### src/rtl/usb_buf_pkg.sv
// Shared types and helpers for the USB endpoint buffer access controller.
package usb_buf_pkg;

  typedef enum logic [1:0] {
    IDLE    = 2'd0,
    AHB_GNT = 2'd1,
    USB_GNT = 2'd2,
    FLUSH   = 2'd3
  } state_t;

  localparam logic [1:0] SIZE_1B  = 2'd0;
  localparam logic [1:0] SIZE_2B  = 2'd1;
  localparam logic [1:0] SIZE_4B  = 2'd2;
  localparam logic [1:0] SIZE_BAD = 2'd3;

  // Byte count of an AHB access; the illegal size maps to zero.
  function automatic logic [2:0] size_to_bytes(input logic [1:0] size);
    logic [2:0] bytes;
    case (size)
      SIZE_1B: bytes = 3'd1;
      SIZE_2B: bytes = 3'd2;
      SIZE_4B: bytes = 3'd4;
      default: bytes = 3'd0;
    endcase
    return bytes;
  endfunction

endpackage

### src/rtl/buffer_occupancy_counter.sv
// Byte occupancy register for the endpoint buffer; clear wins over inc/dec.
module buffer_occupancy_counter
  import usb_buf_pkg::*;
#(
  parameter int unsigned BUFFER_BYTES = 64,
  localparam int unsigned OCC_W = $clog2(BUFFER_BYTES + 1)
) (
  input  logic             clk,
  input  logic             rst,
  input  logic             i_clear,
  input  logic             i_inc,
  input  logic             i_dec,
  input  logic [2:0]       i_amt,
  output logic [OCC_W-1:0] o_occ,
  output logic             o_full,
  output logic             o_empty
);

  logic [OCC_W-1:0] r_occ;

  always_ff @(posedge clk or posedge rst) begin
    if (rst) begin
      r_occ <= '0;
    end else if (i_clear) begin
      r_occ <= '0;
    end else if (i_inc) begin
      r_occ <= r_occ + OCC_W'(i_amt);
    end else if (i_dec) begin
      r_occ <= r_occ - OCC_W'(i_amt);
    end
  end

  assign o_occ   = r_occ;
  assign o_full  = (r_occ == OCC_W'(BUFFER_BYTES));
  assign o_empty = (r_occ == '0);

endmodule

### src/rtl/buffer_access_ctrl.sv
// Round-robin arbiter between AHB and USB requesters for the endpoint buffer,
// with overflow/underflow rejection, flush, and registered buffer strobes.
module buffer_access_ctrl
  import usb_buf_pkg::*;
#(
  parameter int unsigned BUFFER_BYTES = 64,
  localparam int unsigned OCC_W = $clog2(BUFFER_BYTES + 1)
) (
  input  logic             clk,
  input  logic             rst,
  input  logic             ahb_req,
  input  logic             ahb_write,
  input  logic [1:0]       ahb_size,
  output logic             ahb_grant,
  output logic             ahb_err,
  input  logic             usb_req,
  input  logic             usb_write,
  output logic             usb_grant,
  output logic             usb_err,
  input  logic             flush,
  output logic             store_data,
  output logic             get_rx_data,
  output logic [1:0]       data_size,
  output logic             store_rx_packet_data,
  output logic             get_tx_packet_data,
  output logic             buffer_clear,
  output logic [OCC_W-1:0] buffer_occupancy,
  output logic             buffer_full,
  output logic             buffer_empty
);

  localparam logic [OCC_W:0] CAP = (OCC_W + 1)'(BUFFER_BYTES);

  state_t     r_state;
  logic       r_prio_usb;
  logic [2:0] w_ahb_bytes;
  logic [OCC_W:0] w_occ_ext;
  logic       w_ahb_legal;
  logic       w_usb_legal;
  logic       w_ahb_act;
  logic       w_usb_act;
  logic       w_ahb_cmp;
  logic       w_usb_cmp;
  logic       w_pick_ahb;
  logic       w_pick_usb;
  logic       w_inc;
  logic       w_dec;
  logic [2:0] w_amt;

  // Legality against the current occupancy; a requester is masked during its err cycle.
  assign w_ahb_bytes = size_to_bytes(ahb_size);
  assign w_occ_ext   = {1'b0, buffer_occupancy};
  assign w_ahb_legal = (ahb_size != SIZE_BAD) &&
                       (ahb_write ? ((w_occ_ext + (OCC_W + 1)'(w_ahb_bytes)) <= CAP)
                                  : (w_occ_ext >= (OCC_W + 1)'(w_ahb_bytes)));
  assign w_usb_legal = usb_write ? !buffer_full : !buffer_empty;
  assign w_ahb_act   = ahb_req && !ahb_err;
  assign w_usb_act   = usb_req && !usb_err;
  assign w_ahb_cmp   = w_ahb_act && w_ahb_legal;
  assign w_usb_cmp   = w_usb_act && w_usb_legal;
  assign w_pick_ahb  = w_ahb_cmp && (!w_usb_cmp || !r_prio_usb);
  assign w_pick_usb  = w_usb_cmp && !w_pick_ahb;

  always_ff @(posedge clk or posedge rst) begin
    if (rst) begin
      r_state              <= IDLE;
      r_prio_usb           <= 1'b0;
      ahb_grant            <= 1'b0;
      ahb_err              <= 1'b0;
      usb_grant            <= 1'b0;
      usb_err              <= 1'b0;
      store_data           <= 1'b0;
      get_rx_data          <= 1'b0;
      data_size            <= 2'd0;
      store_rx_packet_data <= 1'b0;
      get_tx_packet_data   <= 1'b0;
      buffer_clear         <= 1'b0;
    end else begin
      r_state              <= IDLE;
      ahb_grant            <= 1'b0;
      ahb_err              <= 1'b0;
      usb_grant            <= 1'b0;
      usb_err              <= 1'b0;
      store_data           <= 1'b0;
      get_rx_data          <= 1'b0;
      data_size            <= 2'd0;
      store_rx_packet_data <= 1'b0;
      get_tx_packet_data   <= 1'b0;
      buffer_clear         <= 1'b0;
      if (flush) begin
        r_state      <= FLUSH;
        buffer_clear <= 1'b1;
      end else if (r_state == IDLE) begin
        ahb_err <= w_ahb_act && !w_ahb_legal;
        usb_err <= w_usb_act && !w_usb_legal;
        if (w_pick_ahb) begin
          r_state     <= AHB_GNT;
          ahb_grant   <= 1'b1;
          store_data  <= ahb_write;
          get_rx_data <= !ahb_write;
          data_size   <= ahb_size;
          r_prio_usb  <= 1'b1;
        end else if (w_pick_usb) begin
          r_state              <= USB_GNT;
          usb_grant            <= 1'b1;
          store_rx_packet_data <= usb_write;
          get_tx_packet_data   <= !usb_write;
          r_prio_usb           <= 1'b0;
        end
      end
    end
  end

  // Occupancy moves on the edge that ends a grant cycle; flush clears it instead.
  assign w_inc = store_data || store_rx_packet_data;
  assign w_dec = get_rx_data || get_tx_packet_data;
  assign w_amt = (store_data || get_rx_data) ? size_to_bytes(data_size) : 3'd1;

  buffer_occupancy_counter #(
    .BUFFER_BYTES(BUFFER_BYTES)
  ) u_occ (
    .clk     (clk),
    .rst     (rst),
    .i_clear (flush),
    .i_inc   (w_inc),
    .i_dec   (w_dec),
    .i_amt   (w_amt),
    .o_occ   (buffer_occupancy),
    .o_full  (buffer_full),
    .o_empty (buffer_empty)
  );

endmodule
### config.mk
export PLATFORM = ihp-sg13g2
export DESIGN_NAME = buffer_access_ctrl
export DESIGN_NICKNAME = d
export VERILOG_FILES = /design/src/rtl/usb_buf_pkg.sv /design/src/rtl/buffer_occupancy_counter.sv /design/src/rtl/buffer_access_ctrl.sv
export SDC_FILE = /design/constraint.sdc
export NUM_CORES = 1
export LEC_CHECK = 0
export ABC_AREA = 1
export BUFFER_PORTS_ARGS = -buffer_cell sg13g2_buf_2
export CAP_MARGIN = 40
export CORE_MARGIN = 25
export CORE_UTILIZATION = 40
export CTS_CLUSTER_SIZE = 6
export DETAILED_ROUTE_END_ITERATION = 7
export GPL_TIMING_DRIVEN = 1
export PLACE_DENSITY = 0.66
export SLEW_MARGIN = 30
export SYNTH_ARGS = -nofsm -noshare
export SYNTH_HDL_FRONTEND = slang
export SYNTH_SLANG_ARGS = --single-unit
### constraint.sdc
create_clock -name clk -period 1.74 [get_ports clk]
set_input_delay 0.174 -clock clk [delete_from_list [all_inputs] [get_ports clk]]
set_output_delay 0.174 -clock clk [all_outputs]
set_load 0.01 [all_outputs]
==> summary.md <==
| Metric | Value |
|---|---|
| Status | `complete, no violations` |
| Worst-path clk slew | `roughly 0.040 ns` |
| Post-layout min period | `1.37 ns` |
| Worst Setup Path Type | `flop to flop` |
| Worst VDD drop | `between 0.002 and 0.003 V` |
| Area growth syn-to-layout | `17.2%` |
| Syn Nets | `about 150` |
| Commonest cells after routing, fill and taps aside | `inv_1, buf_2, dfrbpq_1` |
| Total CTS buffers | `5` |
| Initial antenna violation count | `0` |
| Peak fanout along the critical path | `4` |
| # IOs | `29` |
| Switching power | `around 0.35 mW` |
| Via count | `about 1000` |
| Inserted Diodes | `0` |
| Hold slack final | `approximately 0.12 ns` |
| Sw Share | `0.261` |
| Clock root cell | `buf_4` |
| Syn avg cell area | `around 15 sq um` |
| DRT iter0 DRCs | `between 80 and 90` |
| Final nets | `about 190` |
| IO buf count | `28` |
| Post-CTS Setup Bufs | `0` |
| Synth cell types | `24` |
| Largest net degree at the start of global routing | `9` |
| Remaining DRCs | `0` |
| Initial Util | `0.432` |
| Clock Tree Buf Depth | `2` |
| Area after DPL | `2390 sq um` |
| Core area | `roughly 4900 sq um` |
| Fill count | `approximately 300` |
| Clk network pwr share | `0.157` |
| Syn. warnings | `1` |
| DR pass1 iterations | `4` |
| RePlAce Congestion | `just under 0.5` |
| Final Core Density | `0.506` |
| Proportion of synthesized chip area in sequential cells | `0.486` |
| Gr usage total | `0.0399` |
| Seq pwr share | `0.578` |
| Worst EP arrival | `about 1.4 ns` |
| RSZ-0062 raised after global routing | `false` |
| Final HPWL DP | `roughly 3.5 mm` |
| Final clock skew | `slightly above 0.006 ns` |
| Worst-margin pin slew | `0.268 ns` |
| Clock Latency Late Sink | `0.19 ns` |
| Fin worst setup slack | `between 0.3 and 0.4 ns` |
| Final slew viol count | `0` |
| CTS Sinks | `21` |
| Die height | `123 um` |
| Final cell count without fillers | `between 150 and 200` |
| Cells after DPL | `approximately 180` |
| Pwr/cell area | `549 nW/um^2` |
| Post-Synthesis Cell Area | `about 2100 sq um` |
| # setup viols final | `0` |
| Die Area | `between 15000 and 20000 sq um` |
| Cell row count | `18` |
| Cell area after layout | `between 2000 and 2500 sq um` |
| Setup crit start kind | `flop` |
| Hold_buf cts | `0` |
| Overflow after GRT | `0` |
| Fin Setup TNS | `0 ns` |
| Layout cell share with drive strength beyond 1 | `0.295` |
| Total of max-cap violations | `0` |
| First-pass GRT wire length | `approximately 6.8 mm` |
| Routed wire length | `4.10 mm` |
| Tapcells | `0` |
| Final worst path period share | `0.785` |
| Vias in the first global route | `between 1000 and 1500` |
| Die X | `roughly 120 um` |
| Ys flop type | `dfrbpq_1` |
| Min-Delay Path Class | `input port to flop` |
| Post-CTS Resized | `0` |
| Pins over their fanout limit | `0` |
| Cells after Synth | `144` |
| Required @ worst endpoint | `between 1.5 and 2 ns` |
| Internal | `around 1.0 mW` |
| Htree depth | `2` |
| Crit end category | `flop` |
| Leakage | `~160 nW` |
| Place WS | `~0.38 ns` |
| Combinational Power Share | `0.264` |
| Antenna Violating Nets Remaining | `0` |
| Overall Power | `roughly 1.4 mW` |
| Fmax | `roughly 730 MHz` |
| Drt wl/cell | `22.4 um` |
| Vias/cell | `approximately 5.5` |
| Slew HR | `0.893` |
| CTS tree | `done` |
| Final Hold Fails | `0` |
| Register bit total from synthesis | `21` |
==> final cells by class <==
type / instances / area [sq um] / area share
clock inverter: 3 / 16.3 / 0.00658
multi-input combinational: 96 / 936 / 0.377
timing repair buffer: 31 / 276 / 0.111
inverter: 27 / 151 / 0.0607
clock buffer: 5 / 72.6 / 0.0293
sequential: 21 / 1030 / 0.415
==> cells in the mapped netlist, types with 2 or more instances <==
| library cell | count | area, sq um |
|---|---|---|
| nor2b_2 | 4 | 50.8 |
| nand4_1 | 2 | 21.8 |
| a21o_1 | 2 | 25.4 |
| nor2_1 | 11 | 79.8 |
| nand2_2 | 9 | 98.0 |
| nor2_2 | 4 | 43.5 |
| nor4_1 | 3 | 32.7 |
| and2_1 | 2 | 18.1 |
| nor2b_1 | 5 | 45.4 |
| nand3_1 | 8 | 72.6 |
| o21ai_1 | 13 | 118 |
| nor3_1 | 3 | 27.2 |
| xnor2_1 | 4 | 58.1 |
| nand3b_1 | 2 | 25.4 |
| inv_1 | 25 | 136 |
| nand2_1 | 16 | 116 |
| dfrbpq_1 | 21 | 1030 |
| nand2b_1 | 3 | 27.2 |
| inv_2 | 2 | 14.5 |
==> flip-flops by register name (all words and copies together) (netlist names) <==
name and flops:
ahb_err 1, ahb_grant 1, buffer_clear 1, data_size 2, get_rx_data 1, get_tx_packet_data 1
r_prio_usb 1, r_state 2, store_data 1, store_rx_packet_data 1, u_occ.o_occ 7, usb_err 1
usb_grant 1
==> logic make-up after synthesis <==
family | after synthesis | synth area share
AO/OA/AOI/OAI | 17 | 0.0772
AND/OR/NAND/NOR | 74 | 0.329
flip-flops | 21 | 0.486
multiplexers | 1 | 0.00858
XOR/XNOR | 4 | 0.0274
buffers and inverters | 27 | 0.0712
==> critical path: stages, from the launching register on <==
cell and delay, ns:
dfrbpq_1 0.20, nor2_2 0.11, inv_2 0.06, nand2_2 0.03, nor2b_2 0.11, nor2b_2 0.05, o21ai_1 0.14, nand2_2 0.08
nand2_2 0.05, nand2_2 0.06, nand2_2 0.05, nand3_1 0.09, nand2_2 0.06, nand3_1 0.09, nand2_1 0.06, nor2b_2 0.03
==> layer usage <==
layer / wire (um) / part of all wire / track usage / up-vias
Metal1: - / - / - / 555
Metal2: 2280 / 0.56 / 0.106 / 428
Metal3: 1740 / 0.42 / 0.0589 / 20
Metal4: 80 / 0.019 / 0 / 0
Metal5: 0 / 0 / 0 / -
==> power groups by stage <==
stage / Sequential (mW) / Clock [mW] / Combinational [mW]
floorplan: 0.794 / 0 / 0.245
global placement: 0.795 / 0 / 0.354
detailed placement: 0.796 / 0 / 0.363
CTS: 0.789 / 0.222 / 0.364
global route: 0.797 / 0.242 / 0.408
finish: 0.787 / 0.214 / 0.360
==> final timing paths <==
kind / startpoint / endpoint / slack (ns) / depth (start not counted)
max: store_data$_DFF_PP0_ / u_occ.o_occ[6]$_DFFE_PP0P_ / 0.37 / 15
min in group asynchronous: rst / u_occ.o_occ[6]$_DFFE_PP0P_ / 0.35 / 2
min: flush / buffer_clear$_DFF_PP0_ / 0.12 / 1
max reg2reg: store_data$_DFF_PP0_ / u_occ.o_occ[6]$_DFFE_PP0P_ / 0.37 / 15
min reg2reg: r_prio_usb$_DFFE_PP0P_ / r_prio_usb$_DFFE_PP0P_ / 0.31 / 2
max in group asynchronous: rst / data_size[0]$_DFF_PP0_ / 1.11 / 3
Power figures use the tool's default switching activity.
